Note: the PDK is modified. The flow below ran on ASAP7 with modified .lib files, in which the cells' delays, pin capacitances and power were randomly rescaled. The results are therefore not those of the original ASAP7. The other PDK files (.lef, .gds, wire RC) are unchanged.

**src/rtl/hil_drive_sched.sv**
```systemverilog
// Time-stamped drive scheduler for hardware-in-the-loop pins: commands queue in a FIFO
// and are applied to per-signal out/oe/x registers once the running time counter reaches them.
module hil_drive_sched #(
    parameter int NUM_SIG = 6,
    parameter int TS_W    = 32,
    parameter int DEPTH   = 8
) (
    input  logic                     clk,
    input  logic                     rst,
    input  logic                     step_en,
    input  logic                     cmd_valid,
    output logic                     cmd_ready,
    input  logic [7:0]               cmd_id,
    input  logic [1:0]               cmd_val,
    input  logic [TS_W-1:0]          cmd_time,
    output logic [NUM_SIG-1:0]       sig_out,
    output logic [NUM_SIG-1:0]       sig_oe,
    output logic [NUM_SIG-1:0]       sig_x,
    output logic [TS_W-1:0]          now,
    output logic [$clog2(DEPTH):0]   level,
    output logic                     apply_pulse,
    output logic                     err_id,
    output logic                     err_late
);
    localparam int AW = $clog2(DEPTH);
    localparam int EW = 8 + 2 + TS_W;
    localparam logic [AW:0]      FULL_LVL = (AW + 1)'(DEPTH);
    localparam logic [7:0]       MAX_ID   = 8'(NUM_SIG);
    localparam logic [TS_W-1:0]  HALF     = {1'b1, {(TS_W - 1){1'b0}}};

    logic [EW-1:0]     r_mem [DEPTH];
    logic [AW-1:0]     r_wr_ptr;
    logic [AW-1:0]     r_rd_ptr;
    logic [AW:0]       r_level;
    logic [TS_W-1:0]   r_now;
    logic              r_apply;
    logic              r_err_id;
    logic              r_err_late;

    logic              w_full;
    logic              w_empty;
    logic              w_push;
    logic              w_pop;
    logic              w_due;
    logic              w_id_ok;
    logic [7:0]        w_head_id;
    logic [1:0]        w_head_val;
    logic [TS_W-1:0]   w_head_time;
    logic [TS_W-1:0]   w_diff;

    assign w_full    = (r_level == FULL_LVL);
    assign w_empty   = (r_level == '0);
    assign cmd_ready = !w_full && !rst;
    assign w_push    = cmd_valid && cmd_ready;

    assign {w_head_id, w_head_val, w_head_time} = r_mem[r_rd_ptr];

    // Modular age of the head: anything less than half the time range behind "now" is due.
    assign w_diff  = r_now - w_head_time;
    assign w_due   = (w_diff < HALF);
    assign w_pop   = !w_empty && w_due && !rst;
    assign w_id_ok = (w_head_id != 8'd0) && (w_head_id <= MAX_ID);

    always_ff @(posedge clk) begin
        if (w_push) begin
            r_mem[r_wr_ptr] <= {cmd_id, cmd_val, cmd_time};
        end
    end

    always_ff @(posedge clk) begin
        if (rst) begin
            r_wr_ptr <= '0;
            r_rd_ptr <= '0;
            r_level  <= '0;
        end else begin
            if (w_push) begin
                r_wr_ptr <= r_wr_ptr + 1'b1;
            end
            if (w_pop) begin
                r_rd_ptr <= r_rd_ptr + 1'b1;
            end
            case ({w_push, w_pop})
                2'b10:   r_level <= r_level + 1'b1;
                2'b01:   r_level <= r_level - 1'b1;
                default: r_level <= r_level;
            endcase
        end
    end

    always_ff @(posedge clk) begin
        if (rst) begin
            r_now      <= '0;
            r_apply    <= 1'b0;
            r_err_id   <= 1'b0;
            r_err_late <= 1'b0;
        end else begin
            if (step_en) begin
                r_now <= r_now + 1'b1;
            end
            r_apply    <= w_pop && w_id_ok;
            r_err_id   <= w_pop && !w_id_ok;
            r_err_late <= w_pop && w_id_ok && (w_head_time != r_now);
        end
    end

    // One small register set per driven signal; id gi+1 owns bit gi.
    for (genvar gi = 0; gi < NUM_SIG; gi++) begin : g_sig
        localparam logic [7:0] SIG_ID = 8'(gi + 1);
        logic r_out;
        logic r_oe;
        logic r_x;

        always_ff @(posedge clk) begin
            if (rst) begin
                r_out <= 1'b0;
                r_oe  <= 1'b1;
                r_x   <= 1'b0;
            end else if (w_pop && (w_head_id == SIG_ID)) begin
                r_out <= (w_head_val == 2'd1);
                r_oe  <= (w_head_val != 2'd3);
                r_x   <= (w_head_val == 2'd2);
            end
        end

        assign sig_out[gi] = r_out;
        assign sig_oe[gi]  = r_oe;
        assign sig_x[gi]   = r_x;
    end

    assign now         = r_now;
    assign level       = r_level;
    assign apply_pulse = r_apply;
    assign err_id      = r_err_id;
    assign err_late    = r_err_late;

endmodule
```
**config.mk**
```make
export PLATFORM = asap7
export DESIGN_NAME = hil_drive_sched
export DESIGN_NICKNAME = d
export VERILOG_FILES = /design/src/rtl/hil_drive_sched.sv
export SDC_FILE = /design/constraint.sdc
export NUM_CORES = 1
export LEC_CHECK = 0
export BUFFER_PORTS_ARGS = -buffer_cell BUFx3_ASAP7_75t_R
export CORE_MARGIN = 1
export CORE_UTILIZATION = 45
export CORNER = TC
export CTS_CLUSTER_SIZE = 24
export DETAILED_ROUTE_END_ITERATION = 10
export SLEW_MARGIN = 15
export SYNTH_ARGS = -nofsm -noshare
export SYNTH_HDL_FRONTEND = slang
export SYNTH_SLANG_ARGS = --single-unit
export TC_NLDM_LIB_FILES = /design/modified/asap7sc7p5t_AO_RVT_TT_nldm_211120.lib /design/modified/asap7sc7p5t_INVBUF_RVT_TT_nldm_220122.lib /design/modified/asap7sc7p5t_OA_RVT_TT_nldm_211120.lib /design/modified/asap7sc7p5t_SIMPLE_RVT_TT_nldm_211120.lib /design/modified/asap7sc7p5t_SEQ_RVT_TT_nldm_220123.lib
```
**constraint.sdc**
```tcl
# times in ps, capacitances in fF
create_clock -name clk -period 900 [get_ports clk]
set_clock_uncertainty 20 [all_clocks]
set_input_delay 180 -clock clk [delete_from_list [all_inputs] [get_ports clk]]
set_output_delay 180 -clock clk [all_outputs]
set_load 2 [all_outputs]
```
**asap7_excerpts/config.mk**
```make
# From asap7/config.mk (excerpt)
# A value set with ?= is a default, which the design's own settings replace.
export DONT_USE_CELLS          = *x1p*_ASAP7* *xp*_ASAP7*
export DONT_USE_CELLS          += SDF* ICG*
export PLACE_DENSITY ?= 0.60
export MIN_ROUTING_LAYER       ?= M2
export MIN_CLK_ROUTING_LAYER   ?= M4
export MAX_ROUTING_LAYER       ?= M7
```
**asap7_excerpts/tech.lef**
```lef
# From asap7/lef/asap7_tech_1x_201209.lef (excerpt)
LAYER M2
  TYPE ROUTING ;
  DIRECTION HORIZONTAL ;
  WIDTH 0.018 ;
  PITCH 0.045 0.036 ;
END M2
LAYER M3
  TYPE ROUTING ;
  DIRECTION VERTICAL ;
  PITCH 0.036 ;
  WIDTH 0.018 ;
END M3
LAYER M4
  TYPE ROUTING ;
  DIRECTION HORIZONTAL ;
  PITCH 0.048 ;
  WIDTH 0.024 ;
END M4
LAYER M5
  TYPE ROUTING ;
  DIRECTION VERTICAL ;
  PITCH 0.048 ;
  WIDTH 0.024 ;
END M5
LAYER M6
  TYPE ROUTING ;
  DIRECTION HORIZONTAL ;
  PITCH 0.064 ;
  WIDTH 0.032 ;
END M6
LAYER M7
  TYPE ROUTING ;
  DIRECTION VERTICAL ;
  PITCH 0.064 ;
  WIDTH 0.032 ;
  TYPE ROUTING ;
  DIRECTION VERTICAL ;
END M7
# From asap7/lef/asap7sc7p5t_28_R_1x_220121a.lef (excerpt)
SITE asap7sc7p5t
  CLASS CORE ;
  SIZE 0.054 BY 0.270 ;
END asap7sc7p5t
```
**asap7_excerpts/setRC.tcl**
```tcl
# From asap7/setRC.tcl (excerpt)
# Resistance in kohm and capacitance in fF, per um of wire. Final timing uses extracted values instead.
set_layer_rc -layer M2 -resistance 4.62311E-02 -capacitance 1.84542E-01
set_layer_rc -layer M3 -resistance 3.63251E-02 -capacitance 1.53955E-01
set_layer_rc -layer M4 -resistance 2.03083E-02 -capacitance 1.89434E-01
set_layer_rc -layer M5 -resistance 1.93005E-02 -capacitance 1.71593E-01
set_layer_rc -layer M6 -resistance 1.18619E-02 -capacitance 1.76146E-01
set_layer_rc -layer M7 -resistance 1.25311E-02 -capacitance 1.47030E-01
set_wire_rc -signal -resistance 3.23151E-02 -capacitance 1.73323E-01
set_wire_rc -clock -resistance 5.13971E-02 -capacitance 1.44549E-01
```
**asap7_excerpts/modified/cells.lib**
```liberty
/* Modified .lib (not the original ASAP7 values) */
/* An excerpt, not the whole library; the values are the modified ones that the flow read. It holds,
   for a selection of cell families, the type with the most total area after synthesis of the first
   run. It also covers part of the worst setup path after layout of the first run. Delay tables are
   given for some arcs of that path, cut to the rows and columns near its slews and loads. Of an
   arc's conditions, only those that set its delay on the path are kept. Further tables are
   examples, with their first few index points only. Units and nominal conditions, the same in each
   file, are given once. Other cells, attributes and tables are omitted. */
/* /design/modified/asap7sc7p5t_AO_RVT_TT_nldm_211120.lib (modified) */
library (asap7sc7p5t_AO_RVT_TT_nldm_211120) {
  delay_model : table_lookup;
  capacitive_load_unit (1,ff);
  leakage_power_unit : "1pW";
  time_unit : "1ps";
  voltage_unit : "1V";
  nom_voltage : 0.7;
  lu_table_template (delay_template_7x7_x1) {
    variable_1 : input_net_transition;
    variable_2 : total_output_net_capacitance;
  }
  power_lut_template (power_template_7x7_x1) {
    variable_1 : input_transition_time;
    variable_2 : total_output_net_capacitance;
  }
  cell (AO21x1_ASAP7_75t_R) {
    area : 0.08748;
    leakage_power () {
      value : 121.333;
    }
    pin (Y) {
      direction : output;
      function : "(A1 * A2) + (B)";
      max_capacitance : 46.08;
      timing () {
        related_pin : "A2";
        timing_sense : positive_unate;
        timing_type : combinational;
        cell_rise (delay_template_7x7_x1) {
          index_1 ("40, 80, 160");
          index_2 ("0.72, 1.44");
          values ( \
            "27.0005, 30.6055", \
            "32.9428, 36.6001", \
            "40.726, 44.5074" \
          );
        }
      }
      internal_power () {
        related_pin : "B";
        when : "(!A1 * !A2)";
        rise_power (power_template_7x7_x1) {
          index_1 ("5, 10");
          index_2 ("0.72, 1.44");
          values ( \
            "0.155651, 0.161894", \
            "0.149244, 0.155135" \
          );
        }
      }
    }
    pin (A1) {
      direction : input;
      capacitance : 0.750634;
    }
    pin (A2) {
      direction : input;
      capacitance : 0.769527;
    }
    pin (B) {
      direction : input;
      capacitance : 0.770495;
    }
  }
}
/* /design/modified/asap7sc7p5t_INVBUF_RVT_TT_nldm_220122.lib (modified) */
library (asap7sc7p5t_INVBUF_RVT_TT_nldm_211120) {
  lu_table_template (delay_template_7x7_x1) {
    variable_1 : input_net_transition;
    variable_2 : total_output_net_capacitance;
  }
  cell (BUFx2_ASAP7_75t_R) {
    area : 0.0729;
    leakage_power () {
      value : 79.1271;
    }
    pin (Y) {
      direction : output;
      function : "A";
      max_capacitance : 92.16;
    }
    pin (A) {
      direction : input;
      capacitance : 0.560993;
    }
  }
  cell (BUFx6f_ASAP7_75t_R) {
    area : 0.1458;
    pin (Y) {
      direction : output;
      function : "A";
      max_capacitance : 184.32;
      timing () {
        related_pin : "A";
        timing_sense : positive_unate;
        timing_type : combinational;
        cell_fall (delay_template_7x7_x1) {
          index_1 ("40, 80, 160");
          index_2 ("46.08, 92.16, 184.32");
          values ( \
            "36.6046, 54.1287, 88.99", \
            "42.7689, 60.2295, 95.0461", \
            "51.2638, 68.7352, 103.647" \
          );
        }
      }
    }
    pin (A) {
      direction : input;
      capacitance : 1.26301;
    }
  }
  cell (INVx1_ASAP7_75t_R) {
    area : 0.04374;
    leakage_power () {
      value : 51.6704;
    }
    pin (Y) {
      direction : output;
      function : "!A";
      max_capacitance : 46.08;
      timing () {
        related_pin : "A";
        timing_sense : negative_unate;
        timing_type : combinational;
        cell_rise (delay_template_7x7_x1) {
          index_1 ("5, 10, 20");
          index_2 ("0.72, 1.44, 2.88");
          values ( \
            "4.97315, 7.0857, 11.2144", \
            "6.26354, 8.36345, 12.4653", \
            "8.3471, 10.9934, 15.2385" \
          );
        }
      }
    }
    pin (A) {
      direction : input;
      capacitance : 0.824504;
    }
  }
}
/* /design/modified/asap7sc7p5t_OA_RVT_TT_nldm_211120.lib (modified) */
library (asap7sc7p5t_OA_RVT_TT_nldm_211120) {
  lu_table_template (delay_template_7x7_x1) {
    variable_1 : input_net_transition;
    variable_2 : total_output_net_capacitance;
  }
  cell (OA211x2_ASAP7_75t_R) {
    area : 0.11664;
    leakage_power () {
      value : 182.213;
    }
    pin (Y) {
      direction : output;
      function : "(A1 * B * C) + (A2 * B * C)";
      max_capacitance : 92.16;
      timing () {
        related_pin : "C";
        timing_sense : positive_unate;
        timing_type : combinational;
        when : "(A1 * A2 * B)";
        cell_fall (delay_template_7x7_x1) {
          index_1 ("80, 160, 320");
          index_2 ("1.44, 2.88, 5.76");
          values ( \
            "60.8867, 64.8143, 70.9523", \
            "82.174, 86.5405, 93.2852", \
            "112.499, 117.695, 125.181" \
          );
        }
      }
    }
    pin (A1) {
      direction : input;
      capacitance : 0.473449;
    }
    pin (A2) {
      direction : input;
      capacitance : 0.501401;
    }
    pin (B) {
      direction : input;
      capacitance : 0.381998;
    }
    pin (C) {
      direction : input;
      capacitance : 0.39232;
    }
  }
}
/* /design/modified/asap7sc7p5t_SIMPLE_RVT_TT_nldm_211120.lib (modified) */
library (asap7sc7p5t_SIMPLE_RVT_TT_nldm_211120) {
  lu_table_template (delay_template_7x7_x1) {
    variable_1 : input_net_transition;
    variable_2 : total_output_net_capacitance;
  }
  power_lut_template (power_template_7x7_x1) {
    variable_1 : input_transition_time;
    variable_2 : total_output_net_capacitance;
  }
  cell (AND3x1_ASAP7_75t_R) {
    area : 0.08748;
    leakage_power () {
      value : 67.5092;
    }
    pin (Y) {
      direction : output;
      function : "(A * B * C)";
      max_capacitance : 46.08;
      timing () {
        related_pin : "A";
        timing_sense : positive_unate;
        timing_type : combinational;
        cell_fall (delay_template_7x7_x1) {
          index_1 ("10, 20");
          index_2 ("23.04, 46.08");
          values ( \
            "76.2027, 140.368", \
            "79.0831, 143.25" \
          );
        }
      }
    }
    pin (A) {
      direction : input;
      capacitance : 0.57796;
    }
    pin (B) {
      direction : input;
      capacitance : 0.541955;
    }
    pin (C) {
      direction : input;
      capacitance : 0.541244;
    }
  }
  cell (MAJx2_ASAP7_75t_R) {
    area : 0.13122;
    leakage_power () {
      value : 190.742;
    }
    pin (Y) {
      direction : output;
      function : "(A * B) + (A * C) + (B * C)";
      max_capacitance : 92.16;
      timing () {
        related_pin : "A";
        timing_sense : positive_unate;
        timing_type : combinational;
        cell_rise (delay_template_7x7_x1) {
          index_1 ("5, 10, 20");
          index_2 ("1.44, 2.88");
          values ( \
            "27.0401, 31.8382", \
            "28.8807, 33.6693", \
            "32.9169, 37.6868" \
          );
        }
      }
    }
    pin (A) {
      direction : input;
      capacitance : 0.717142;
    }
    pin (B) {
      direction : input;
      capacitance : 1.35325;
    }
    pin (C) {
      direction : input;
      capacitance : 1.15081;
    }
  }
  cell (NAND2x1_ASAP7_75t_R) {
    area : 0.08748;
    leakage_power () {
      value : 92.1479;
    }
    pin (Y) {
      direction : output;
      function : "(!A) + (!B)";
      max_capacitance : 46.08;
      timing () {
        related_pin : "A";
        timing_sense : negative_unate;
        timing_type : combinational;
        cell_rise (delay_template_7x7_x1) {
          index_1 ("5, 10, 20, 40, 80, 160, 320");
          index_2 ("1.44, 2.88, 5.76");
          values ( \
            "13.875, 19.8877, 31.8079", \
            "15.7602, 21.7528, 33.6818", \
            "19.5047, 25.5716, 37.4999", \
            "26.3331, 33.431, 45.4705", \
            "36.2414, 45.7102, 60.6808", \
            "50.0789, 62.9917, 83.7078", \
            "70.3232, 87.9683, 116.002" \
          );
        }
      }
    }
    pin (A) {
      direction : input;
      capacitance : 1.0991;
    }
    pin (B) {
      direction : input;
      capacitance : 1.09927;
    }
  }
  cell (NOR2x1_ASAP7_75t_R) {
    area : 0.08748;
    leakage_power () {
      value : 51.6996;
    }
    pin (Y) {
      direction : output;
      function : "(!A * !B)";
      max_capacitance : 46.08;
      timing () {
        related_pin : "A";
        timing_sense : negative_unate;
        timing_type : combinational;
        cell_rise (delay_template_7x7_x1) {
          index_1 ("5, 10, 20");
          index_2 ("0.72, 1.44, 2.88");
          values ( \
            "7.59685, 9.89336, 14.4175", \
            "8.8276, 11.1422, 15.6899", \
            "10.7817, 13.3573, 17.9294" \
          );
        }
      }
      internal_power () {
        related_pin : "B";
        rise_power (power_template_7x7_x1) {
          index_1 ("5, 10, 20");
          index_2 ("0.72, 1.44");
          values ( \
            "0.260012, 0.265108", \
            "0.251769, 0.25961", \
            "0.246109, 0.250287" \
          );
        }
      }
    }
    pin (A) {
      direction : input;
      capacitance : 1.21165;
    }
    pin (B) {
      direction : input;
      capacitance : 1.23079;
    }
  }
  cell (OR3x1_ASAP7_75t_R) {
    area : 0.08748;
    leakage_power () {
      value : 55.3204;
    }
    pin (Y) {
      direction : output;
      function : "(A) + (B) + (C)";
      max_capacitance : 46.08;
      timing () {
        related_pin : "B";
        timing_sense : positive_unate;
        timing_type : combinational;
        cell_fall (delay_template_7x7_x1) {
          index_1 ("10, 20, 40, 80");
          index_2 ("0.72, 1.44, 2.88, 5.76");
          values ( \
            "22.5708, 25.4034, 30.0943, 38.2257", \
            "24.4632, 27.297, 31.9852, 40.1179", \
            "28.0027, 30.871, 35.5976, 43.7568", \
            "33.331, 36.3457, 41.2385, 49.6391" \
          );
        }
      }
    }
    pin (A) {
      direction : input;
      capacitance : 0.632915;
    }
    pin (B) {
      direction : input;
      capacitance : 0.591776;
    }
    pin (C) {
      direction : input;
      capacitance : 0.592082;
    }
  }
  cell (XNOR2x2_ASAP7_75t_R) {
    area : 0.16038;
    leakage_power () {
      value : 262.556;
    }
    pin (Y) {
      direction : output;
      function : "(A * B) + (!A * !B)";
      max_capacitance : 92.16;
      timing () {
        related_pin : "B";
        timing_sense : negative_unate;
        timing_type : combinational;
        when : "!A";
        cell_fall (delay_template_7x7_x1) {
          index_1 ("20, 40");
          index_2 ("1.44, 2.88");
          values ( \
            "35.1791, 38.5324", \
            "38.7889, 42.1377" \
          );
        }
      }
    }
    pin (A) {
      direction : input;
      capacitance : 1.08937;
    }
    pin (B) {
      direction : input;
      capacitance : 1.05319;
    }
  }
}
/* /design/modified/asap7sc7p5t_SEQ_RVT_TT_nldm_220123.lib (modified) */
library (asap7sc7p5t_SEQ_RVT_TT_nldm_220123) {
  lu_table_template (delay_template_7x7) {
    variable_1 : input_net_transition;
    variable_2 : total_output_net_capacitance;
  }
  power_lut_template (passive_power_template_7x1) {
    variable_1 : input_transition_time;
  }
  cell (DFFHQNx1_ASAP7_75t_R) {
    area : 0.2916;
    leakage_power () {
      value : 165.411;
    }
    pin (QN) {
      direction : output;
      function : "IQN";
      max_capacitance : 46.08;
    }
    pin (CLK) {
      direction : input;
      capacitance : 0.693115;
      internal_power () {
        when : "(!D * !QN)";
        fall_power (passive_power_template_7x1) {
          index_1 ("5, 10, 20");
          values ( \
            "0.872232, 0.867016, 0.858049" \
          );
        }
      }
    }
    pin (D) {
      direction : input;
      capacitance : 0.81588;
    }
    ff (IQN,IQNN) {
      clocked_on : "CLK";
      next_state : "!D";
    }
  }
  cell (DFFHQNx3_ASAP7_75t_R) {
    area : 0.32076;
    pin (QN) {
      direction : output;
      function : "IQN";
      max_capacitance : 92.16;
      timing () {
        related_pin : "CLK";
        timing_sense : non_unate;
        timing_type : rising_edge;
        cell_fall (delay_template_7x7) {
          index_1 ("10, 20, 40");
          index_2 ("11.52, 23.04");
          values ( \
            "62.6178, 74.5953", \
            "64.8811, 76.8563", \
            "68.7473, 80.7255" \
          );
        }
      }
    }
    pin (CLK) {
      direction : input;
      capacitance : 0.693883;
    }
    pin (D) {
      direction : input;
      capacitance : 0.815673;
    }
    ff (IQN,IQNN) {
      clocked_on : "CLK";
      next_state : "!D";
    }
  }
}
```
(results with the modified .lib)
-- Use of the excerpt's cells after synthesis of the first run
- instances and area (cell ; count ; area (um^2)):
    DFFHQNx1 ; 402 ; 117.223
    AO21x1 ; 388 ; 33.942
    NOR2x1 ; 363 ; 31.755
    NAND2x1 ; 197 ; 17.234
    BUFx2 ; 192 ; 13.997
    OA211x2 ; 106 ; 12.364
    INVx1 ; 172 ; 7.523
    OR3x1 ; 75 ; 6.561
    AND3x1 ; 59 ; 5.161
    XNOR2x2 ; 22 ; 3.528
    BUFx6f ; 6 ; 0.875
    MAJx2 ; 5 ; 0.656
    other types (28) ; 257 ; 29.481
    all cells ; 2244 ; 280.300

-- Slew, load and delay along the final worst setup path of the first run
Loads are pin plus wire capacitance. Wire resistance can move a delay away from a plain table lookup.
- path type: flip-flop to flip-flop
- clock arrival at the launching flip-flop: 67.7 ps
- arc by arc (cell ; pins ; edges ; input wire delay (ps) ; input transition (ps) ; fanout ; output load (fF) ; arc delay (ps)):
    DFFHQNx3 ; CLK->QN ; rise->fall ; 0.0 ; 13.7 ; 22 ; 21.59 ; 70.2
    BUFx6f ; A->Y ; fall->fall ; 8.6 ; 64.3 ; 131 ; 124.78 ; 32.3
    OA211x2 ; C->Y ; fall->fall ; 100.7 ; 326.9 ; 1 ; 0.87 ; 111.7
    OR3x1 ; B->Y ; fall->fall ; 0.1 ; 22.4 ; 2 ; 2.04 ; 29.6
    NAND2x1 ; A->Y ; fall->rise ; 0.1 ; 17.8 ; 1 ; 1.46 ; 18.7
    XNOR2x2 ; B->Y ; rise->fall ; 0.2 ; 21.5 ; 1 ; 0.57 ; 33.4
    OR5x1 ; C->Y ; fall->fall ; 0.0 ; 8.2 ; 4 ; 5.05 ; 50.1
    OR3x1 ; A->Y ; fall->fall ; 1.5 ; 39.3 ; 2 ; 2.94 ; 35.0
    AO31x2 ; B->Y ; fall->fall ; 0.9 ; 22.4 ; 2 ; 2.31 ; 28.7
    AO21x2 ; A1->Y ; fall->fall ; 0.5 ; 13.6 ; 3 ; 2.98 ; 32.6
    AND3x1 ; A->Y ; fall->fall ; 0.2 ; 17.9 ; 29 ; 23.79 ; 78.1
    NAND2x1 ; A->Y ; fall->rise ; 5.2 ; 152.4 ; 3 ; 3.21 ; 63.6
    AO21x1 ; A2->Y ; rise->rise ; 0.2 ; 69.5 ; 1 ; 0.93 ; 32.4
- data arrival time: 802.3 ps
- data required time: 935.5 ps
- setup slack: 133.2 ps

(results with the modified .lib)
==> results of run 1 <==
## worst max-delay path by stage
stage,cells after the start,to,slack [ps],from
5_1_grt,12,g_sig[2].r_out,189,flip-flop
2_1_floorplan,17,level[1],379,flip-flop
4_1_cts,12,g_sig[1].r_out,231,flip-flop
3_5_place_dp,12,g_sig[1].r_out,232,flip-flop
6_report,12,g_sig[1].r_out,133,flip-flop
3_3_place_gp,12,g_sig[4].r_out,239,flip-flop
## synth_stat cells (4+ instances only)
master | n | area (um^2)
AOI21x1 | 23 | 2.68
OR5x1 | 10 | 1.17
AO21x1 | 388 | 33.9
NAND2x1 | 197 | 17.2
OA211x2 | 106 | 12.4
AND2x2 | 40 | 3.50
OR2x2 | 20 | 1.75
OR4x1 | 18 | 1.84
BUFx3 | 17 | 1.49
OAI21x1 | 29 | 3.38
XNOR2x2 | 22 | 3.53
AND3x1 | 59 | 5.16
BUFx6f | 6 | 0.875
AO33x2 | 22 | 3.21
AND5x1 | 8 | 0.933
OR3x1 | 75 | 6.56
NOR2x1 | 363 | 31.8
BUFx2 | 192 | 14.0
DFFHQNx1 | 402 | 117
OA21x2 | 26 | 2.65
NOR3x1 | 4 | 0.642
INVx1 | 172 | 7.52
MAJx2 | 5 | 0.656
AND4x1 | 10 | 1.02
AO211x2 | 7 | 1.63
## cell type report
class / count / area [um^2] / share of cell area, %
tap: 184 / 5.37 / 1.83
multi-input combinational: 1452 / 139 / 47.4
clock buffer: 42 / 12.3 / 4.21
inverter: 173 / 7.60 / 2.59
clock inverter: 6 / 0.452 / 0.154
sequential: 402 / 117 / 40.0
timing repair buffer: 122 / 11.2 / 3.82
## power by group through the flow
stage,sequential (mW),combinational [mW],clock (mW)
floorplan,1.21,0.733,0
global placement,1.22,0.752,0
detailed placement,1.22,0.756,0
CTS,1.20,0.759,0.755
global route,1.20,0.789,0.770
finish,1.20,0.762,0.749
## cell usage in the layout, fill, tap and decap left out, drive strengths merged, types with 4 or more instances in the layout
cell    instances
AO211           7
OA211         106
OR5            10
OA21           26
AND3           59
AND5            8
MAJ             5
OAI21          29
AO21          389
DFFHQN        402
NOR2          363
BUF           164
NAND2         197
NOR3            4
AOI21          23
AND4           10
AO33           22
OR4            18
INV           179
OR3            75
OR2            20
XNOR2          22
AND2           41
## cells by family after synthesis
family,count (synthesis),share of synthesized area (%)
buffers and inverters,390,8.62
DFF,402,41.8
xor gates and xnor gates,22,1.26
AOI/OAI and AO/OA,617,22.3
adders and majority gates,6,0.307
and+or+nand+nor,807,25.7
## worst reg2reg max path, stage delays in order (launching register included)
cell and delay, ps:
DFFHQNx3 70, BUFx6f 41, OA211x2 212, OR3x1 30, NAND2x1 19, XNOR2x2 34, OR5x1 50, OR3x1 36
AO31x2 30, AO21x2 33, AND3x1 78, NAND2x1 69, AO21x1 33
## registers in the layout, indices dropped and copies added, names as in the netlist, named ones only
signal       count
r_wr_ptr         3
g_sig.r_oe       6
g_sig.r_x        6
err_id           1
r_mem          336
level            4
apply_pulse      1
err_late         1
r_rd_ptr         3
g_sig.r_out      6
now             32
## layer usage
metal	global-route usage (%)	up-vias	wire length (um)
M1	-	7295	-
M2	24.6	10210	2630
M3	18.8	848	2740
M4	1.31	105	408
M5	1.76	0	158
M6	0	0	0
M7	0	-	0
==> impl_metrics.tcl, run 1 <==
set metrics [dict create \
    grt_max_degree 132 \
    hp-class "reg -> reg" \
    ir_drop_mv 3.71 \
    cts.sinks 402 \
    dp_hpwl_mm 3.62 \
    clkPwrFrac_pct 27.7 \
    die_h_um 27.0 \
    clk_latency_ps 70 \
    n_fill_cell 3110 \
    synthToLayoutAreaGrowth_pct 4.57 \
    ctsResizeCount 0 \
    dieArea_um2 727 \
    die_w_um 27.0 \
    hold_viol 0 \
    yosys_most_used_dff "DFFHQNx1" \
    timing.final.crit_share_pct 85.2 \
    yosys_warnings 1 \
    drcViolationCount 0 \
    critical-path-slowest-cell "OA211x2" \
    holdWs_ps 33.0 \
    routed_via_density 7.75 \
    max_slew_margin_pct -26.9 \
    drv_slew 68 \
    ctsHoldBuffers 0 \
    drtIter0Drc 451 \
    cp.required_ps 936 \
    drive_gt1_share_pct 19.6 \
    finalPower_mw 2.71 \
    grt_pass1_wl_mm 8.96 \
    ios 104 \
    cts_root_buf "BUFx8" \
    pwr-share-comb_pct 28.2 \
    rsz0062_at_grt "no" \
    cts_setup_buffers 0 \
    fmax_mhz 1300 \
    routed_wl_mm 5.94 \
    synthCells 2244 \
    pwr-share-seq_pct 44.2 \
    htreeDepth 1 \
    design_area_um2 293 \
    ys_ff_latch 402 \
    nNetsFinal 2224 \
    post-route-util_pct 47.4 \
    grtUsageTotal_pct 9.55 \
    min_to "r_rd_ptr[2]" \
    synthArstFlopShare_pct 0 \
    post_dp_cell_area_um2 280 \
    reg2reg_depth 12 \
    antennaDiodeCount 0 \
    yosysSeqAreaShare_pct 41.8 \
    min_period_ps 767 \
    cp.arrival_ps 802 \
    start_util_pct 45.3 \
    core_um2 618 \
    avgSynthCellArea_um2 0.125 \
    worst_path_largest_cell_delay_ps 112 \
    dpl_worst_slack_ps 232 \
    cpLargestDelayFamily "simple AND/OR/NAND/NOR gates" \
    r2r_slack_ps 133 \
    path_max_fanout 131 \
    final_cells 2381 \
    cp-start-kind "flip-flop" \
    tritoncts "done" \
    clk_pin_slew_worst_paths_ps 14 \
    place_congestion 0.556 \
    fin_setup_tns_ps 0 \
    clockBufferDepth 3 \
    grt_pass1_vias 16338 \
    hp-start "r_rd_ptr[2]" \
    syn_area_um2 280 \
    critPathCaptureType "flip-flop" \
    post_drt_wl_per_cell_um 2.49 \
    std_cell_rows 92 \
    grt_overflow 0 \
    p_leak_nw 217 \
    io_buffers 103 \
    power_density_nw_per_um2 9230 \
    p_switching_mw 0.674 \
    worstMarginPinSlew_ps 406 \
    maxCapViolCount 0 \
    setup_violations 0 \
    outcome "finished, violations left" \
    hold_depth 2 \
    internal-power_mw 2.03 \
    r2r-end "g_sig[1].r_out" \
    place_inst 2333 \
    numCtsBuffers 26 \
    detail-route-antenna-nets 0 \
    ys_types 40 \
    violations "slew limit" \
    num_vias 18458 \
    setup_ws_ps 133 \
    dr.pass1.iters 4 \
    path_cells "BUFx6f -> OA211x2 -> OR3x1 -> NAND2x1 -> XNOR2x2 -> OR5x1 -> OR3x1 -> AO31x2 -> AO21x2 -> AND3x1 -> NAND2x1 -> AO21x1" \
    path_class "reg -> reg" \
    critPathBufInv 1 \
    syn_nets 2291 \
    swShare_pct 24.9 \
]
Note: power is estimated with default switching activity, not from simulation.
==> inputs of run 2 (changes only) <==
--- a/config.mk
+++ b/config.mk
@@ -5,12 +5,12 @@
 export SDC_FILE = /design/constraint.sdc
 export NUM_CORES = 1
 export LEC_CHECK = 0
-export BUFFER_PORTS_ARGS = -buffer_cell BUFx3_ASAP7_75t_R
 export CORE_MARGIN = 1
 export CORE_UTILIZATION = 45
 export CORNER = TC
 export CTS_CLUSTER_SIZE = 24
 export DETAILED_ROUTE_END_ITERATION = 10
+export DONT_BUFFER_PORTS = 1
 export SLEW_MARGIN = 15
 export SYNTH_ARGS = -nofsm -noshare
 export SYNTH_HDL_FRONTEND = slang
(results with the modified .lib)
==> run 2 against run 1 <==
The run now ends clean. Maximum frequency increased by 13%. Combinational power is 2% lower. Largest power group unchanged. Critical endpoint is now g_sig[2].r_out. Register-to-register slack gained 88 ps. Flip-flop and latch count stayed put. Wire length up 1.1%. Highest routed layer unchanged.
==> impl_metrics.tcl, run 2 (synthesis gave the netlist of run 1 again) <==
set metrics [dict create \
    worst_path_largest_cell_delay_ps 76 \
    tritoncts "done" \
    std_cell_rows 92 \
    dieArea_um2 727 \
    ir_drop_mv 2.64 \
    die_h_um 27.0 \
    cts_setup_buffers 0 \
    dp_hpwl_mm 3.68 \
    hp-class "reg -> reg" \
    post-route-util_pct 46.0 \
    cts_root_buf "BUFx8" \
    maxCapViolCount 0 \
    cp.required_ps 934 \
    hp-start "r_rd_ptr[0]" \
    p_leak_nw 209 \
    grtUsageTotal_pct 9.59 \
    layout_common_cells "401 x DFFHQNx1, 388 x AO21x1, 363 x NOR2x1" \
    hold_depth 2 \
    layout_commonest_cell "DFFHQNx1" \
    largest_register_ffs 336 \
    clk_pin_slew_worst_paths_ps 13 \
    fmax_mhz 1470 \
    finalPower_mw 2.69 \
    ctsHoldBuffers 0 \
    antennaDiodeCount 0 \
    r2r-end "g_sig[2].r_out" \
    nNetsFinal 2120 \
    drv_slew 0 \
    timing.final.crit_share_pct 75.4 \
    setup_violations 0 \
    cpLargestDelayFamily "simple AND/OR/NAND/NOR gates" \
    post_drt_wl_per_cell_um 2.64 \
    place_congestion 0.547 \
    synthToLayoutAreaGrowth_pct 1.53 \
    die_w_um 27.0 \
    dr.pass1.iters 4 \
    r2r_slack_ps 222 \
    outcome "finished, final reports clean" \
    cp-start-kind "flip-flop" \
    cp.arrival_ps 713 \
    fin_setup_tns_ps 0 \
    top_register "r_mem" \
    ios 104 \
    grt_overflow 0 \
    critPathBufInv 1 \
    ctsResizeCount 0 \
    core_um2 618 \
    numCtsBuffers 26 \
    drive_gt1_share_pct 15.6 \
    clk_latency_ps 70 \
    cts.sinks 402 \
    io_buffers 0 \
    routed_via_density 7.92 \
    routed_wl_mm 6.01 \
    grt_pass1_wl_mm 8.93 \
    drcViolationCount 0 \
    path_max_fanout 71 \
    drtIter0Drc 434 \
    critical-path-slowest-cell "AND3x1" \
    start_util_pct 45.3 \
    hold_viol 0 \
    detail-route-antenna-nets 0 \
    num_vias 18031 \
    reg2reg_depth 12 \
    max_slew_margin_pct 17.5 \
    power_density_nw_per_um2 9460 \
    critPathCaptureType "flip-flop" \
    grt_pass1_vias 15968 \
    worstMarginPinSlew_ps 264 \
    rsz0062_at_grt "no" \
    path_class "reg -> reg" \
    clockBufferDepth 3 \
    grt_max_degree 165 \
    htreeDepth 1 \
    min_period_ps 678 \
    path_cells "BUFx3 -> OA211x2 -> OR3x1 -> AND3x1 -> OR5x1 -> OR5x1 -> OR3x1 -> AO31x2 -> AO21x2 -> AND3x1 -> NAND2x1 -> AO21x1" \
]
==> run 2: worst min-delay path, cell delays in order, from the launching register on <==
cell and delay [ps]:
DFFHQNx1 37, NAND2x1 11, AND3x1 16
==> run 2: layer usage <==
metal	vias up	track usage (%)	wire [um]
M2	9979	23.1	2490
M3	839	19.0	2790
M1	7087	-	-
M6	0	0	0
M7	-	0	0
M4	126	2.77	555
M5	0	1.89	164
==> run 2: final cells by class <==
| type | instances | area [um^2] |
|---|---|---|
| flip-flops and latches | 402 | 117 |
| clock inverters | 6 | 0.452 |
| well taps | 184 | 5.37 |
| repair buffers | 18 | 2.68 |
| multi-input cells | 1452 | 139 |
| clock buffers | 42 | 12.3 |
| inverters | 173 | 7.60 |
| fillers | 3093 | 334 |
==> run 2: metrics by stage <==
step | hold WS (ps) | cell area [um^2] | setup WS (ps) | cells
after CTS | 30.9 | 284 | 248 | 2276
after detailed placement | 32.5 | 271 | 247 | 2228
after global routing | 31.8 | 285 | 197 | 2277
after floorplan | 30.4 | 280 | 379 | 2244
after global placement | 31.8 | 271 | 256 | 2228
final | 30.3 | 285 | 222 | 2277
==> run 2: how the worst max path moves through the flow <==
stage | from | to | slack (ps) | cells past startpoint
2_1_floorplan | flip-flop | level[1] | 379 | 17
3_3_place_gp | flip-flop | g_sig[4].r_out | 256 | 12
3_5_place_dp | flip-flop | g_sig[4].r_out | 247 | 13
4_1_cts | flip-flop | g_sig[4].r_out | 248 | 13
5_1_grt | flip-flop | g_sig[2].r_x | 197 | 14
6_report | flip-flop | g_sig[2].r_out | 222 | 12
==> run 2: power breakdown <==
part / switching [mW] / total [mW] / internal [mW]
sequential: 0.0933 / 1.19 / 1.10
combinational: 0.325 / 0.749 / 0.424
clock: 0.249 / 0.751 / 0.501
==> inputs of run 3 (changes only) <==
==> constraint.sdc (replaced) <==
# times in ps, capacitances in fF
create_clock -name clk -period 613 [get_ports clk]
set_clock_uncertainty 20 [all_clocks]
set_input_delay 122.6 -clock clk [delete_from_list [all_inputs] [get_ports clk]]
set_output_delay 122.6 -clock clk [all_outputs]
set_load 2 [all_outputs]
(results with the modified .lib)
==> run 3 against run 2 <==
Clock power is 23% higher. Wire length is 1.7% lower. Power up 41%. Sequential share of layout area about the same. Core utilization hardly changed. Worst hold slack improved by 3.7 ps. Final cell count grew 0.88%. First-iteration DRC count down 2.3%. Non-clock buffer count rose by 23. Largest cell class unchanged. Largest power group unchanged.
==> impl_metrics.tcl, run 3 (synthesis gave the netlist of run 1 again) <==
set metrics [dict create \
    path_max_fanout 38 \
    cts_setup_buffers 0 \
    dieArea_um2 727 \
    routed_wl_mm 5.90 \
    p_leak_nw 210 \
    num_vias 17782 \
    htreeDepth 1 \
    ios 104 \
    cpLargestDelayFamily "compound AO/OA/AOI/OAI gates" \
    cp.required_ps 653 \
    die_h_um 27.0 \
    die_w_um 27.0 \
    dr.pass1.iters 4 \
    clockBufferDepth 3 \
    worst_path_largest_cell_delay_ps 65 \
    min_period_ps 594 \
    fin_setup_tns_ps 0 \
    grt_max_degree 74 \
    top_register "r_mem" \
    timing.final.crit_share_pct 96.9 \
    worstMarginPinSlew_ps 179 \
    cts_root_buf "BUFx8" \
    fmax_mhz 1680 \
    holdWs_ps 34.0 \
    io_buffers 0 \
    setup_violations 0 \
    core_um2 618 \
    detail-route-antenna-nets 0 \
    drcViolationCount 0 \
    post_drt_wl_per_cell_um 2.57 \
    clk_pin_slew_worst_paths_ps 15 \
    dp_hpwl_mm 3.84 \
    hp-class "reg -> reg" \
    place_congestion 0.551 \
    drv_slew 0 \
    layout_commonest_cell "DFFHQNx1" \
    synthToLayoutAreaGrowth_pct 1.58 \
    r2r_slack_ps 19 \
    path_cells "BUFx6f -> BUFx6f -> BUFx6f -> NAND2x1 -> OA211x2 -> OR3x1 -> AO21x1 -> AO211x2 -> AO211x2 -> AO21x1 -> AO31x2 -> AND3x1 -> OR4x1 -> INVx1 -> FAx1 -> INVx1 -> AO21x1 -> OA211x2" \
    largest_register_ffs 336 \
    start_util_pct 45.3 \
    grt_pass1_wl_mm 8.87 \
    antennaDiodeCount 0 \
    std_cell_rows 92 \
    cts.sinks 402 \
    layout_common_cells "400 x DFFHQNx1, 388 x AO21x1, 363 x NOR2x1" \
    cp-start-kind "flip-flop" \
    cp.arrival_ps 635 \
    critical-path-slowest-cell "FAx1" \
    ctsHoldBuffers 0 \
    numCtsBuffers 25 \
    rsz0062_at_grt "no" \
    ir_drop_mv 5.03 \
    maxCapViolCount 0 \
    path_class "reg -> reg" \
    drtIter0Drc 424 \
    power_density_nw_per_um2 13300 \
    tritoncts "done" \
    finalPower_mw 3.79 \
    n_fill_cell 3110 \
    clk_latency_ps 70 \
    routed_via_density 7.74 \
    critPathBufInv 5 \
    critPathCaptureType "flip-flop" \
    max_slew_margin_pct 44.1 \
    post-route-util_pct 46.0 \
    grt_overflow 0 \
    drive_gt1_share_pct 16.4 \
    nNetsFinal 2142 \
    grt_pass1_vias 16066 \
    grtUsageTotal_pct 9.47 \
    outcome "finished, final reports clean" \
    hold_viol 0 \
]
-- run 3: changes by cell type in the layout (fill, tap and decap cells not counted) --
cell          delta
BUFx3           +15
INVx3            +2
BUFx16f          -2
BUFx24           -5
BUFx6f           +8
DFFHQNx2         +1
DFFHQNx1         -1
INVx4            +1
CKINVDCx5p33     +1
BUFx10           -1
BUFx5            +1
-- run 3: worst reg2reg max path, stage delays in order (launching register included) --
cell and delay, ps:
DFFHQNx3 46, BUFx6f 19, BUFx6f 23, BUFx6f 51, NAND2x1 12, OA211x2 36
OR3x1 32, AO21x1 31, AO211x2 29, AO211x2 30, AO21x1 29, AO31x2 25
AND3x1 19, OR4x1 39, INVx1 14, FAx1 65, INVx1 11, AO21x1 23
OA211x2 33
-- run 3: power breakdown --
group	internal (mW)	switching (mW)	leakage [nW]
logic	0.637	0.479	137
clock network	0.560	0.361	9.41
registers	1.61	0.138	63.3
-- run 3: what timing repair did --
action / in CTS / in global routing
endpoints found under the setup margin: 0 / 1
hold endpoints to repair: 0 / 0
resized for setup: 0 / 1
-- run 3: final timing paths --
kind                                  start         to  cells after the start
worst max-delay path              flip-flop   level[1]                     18
worst min-delay path            r_rd_ptr[2]  flip-flop                      2
worst max register to register    flip-flop   level[1]                     18
worst min register to register  r_rd_ptr[2]  flip-flop                      2
-- run 3: metrics by stage --
| stage | setup slack, ps | area (um^2) | std cells |
|---|---|---|---|
| detailed placement | 33.2 | 274 | 2252 |
| floorplan | 92.4 | 280 | 2244 |
| finish | 18.7 | 285 | 2297 |
| CTS | 31.1 | 285 | 2297 |
| global placement | 36.5 | 274 | 2252 |
| global route | 3.38 | 285 | 2297 |
-- run 3: cell type report --
class / count / area [um^2] / share of cell area (%)
timing repair buffer: 41 / 5.16 / 1.81
clock inverter: 10 / 1.01 / 0.353
multi-input combinational: 1452 / 139 / 48.8
clock buffer: 35 / 9.42 / 3.31
sequential: 402 / 117 / 41.2
inverter: 173 / 7.60 / 2.67
tap: 184 / 5.37 / 1.88
-- run 3: layer usage --
metal / vias to the layer above / global-route usage [%] / routed length [um]
M3: 674 / 18.9 / 2760
M6: 0 / 0 / 0
M2: 9866 / 23.0 / 2510
M5: 0 / 1.66 / 157
M4: 113 / 2.53 / 477
M7: - / 0 / 0
M1: 7129 / - / -
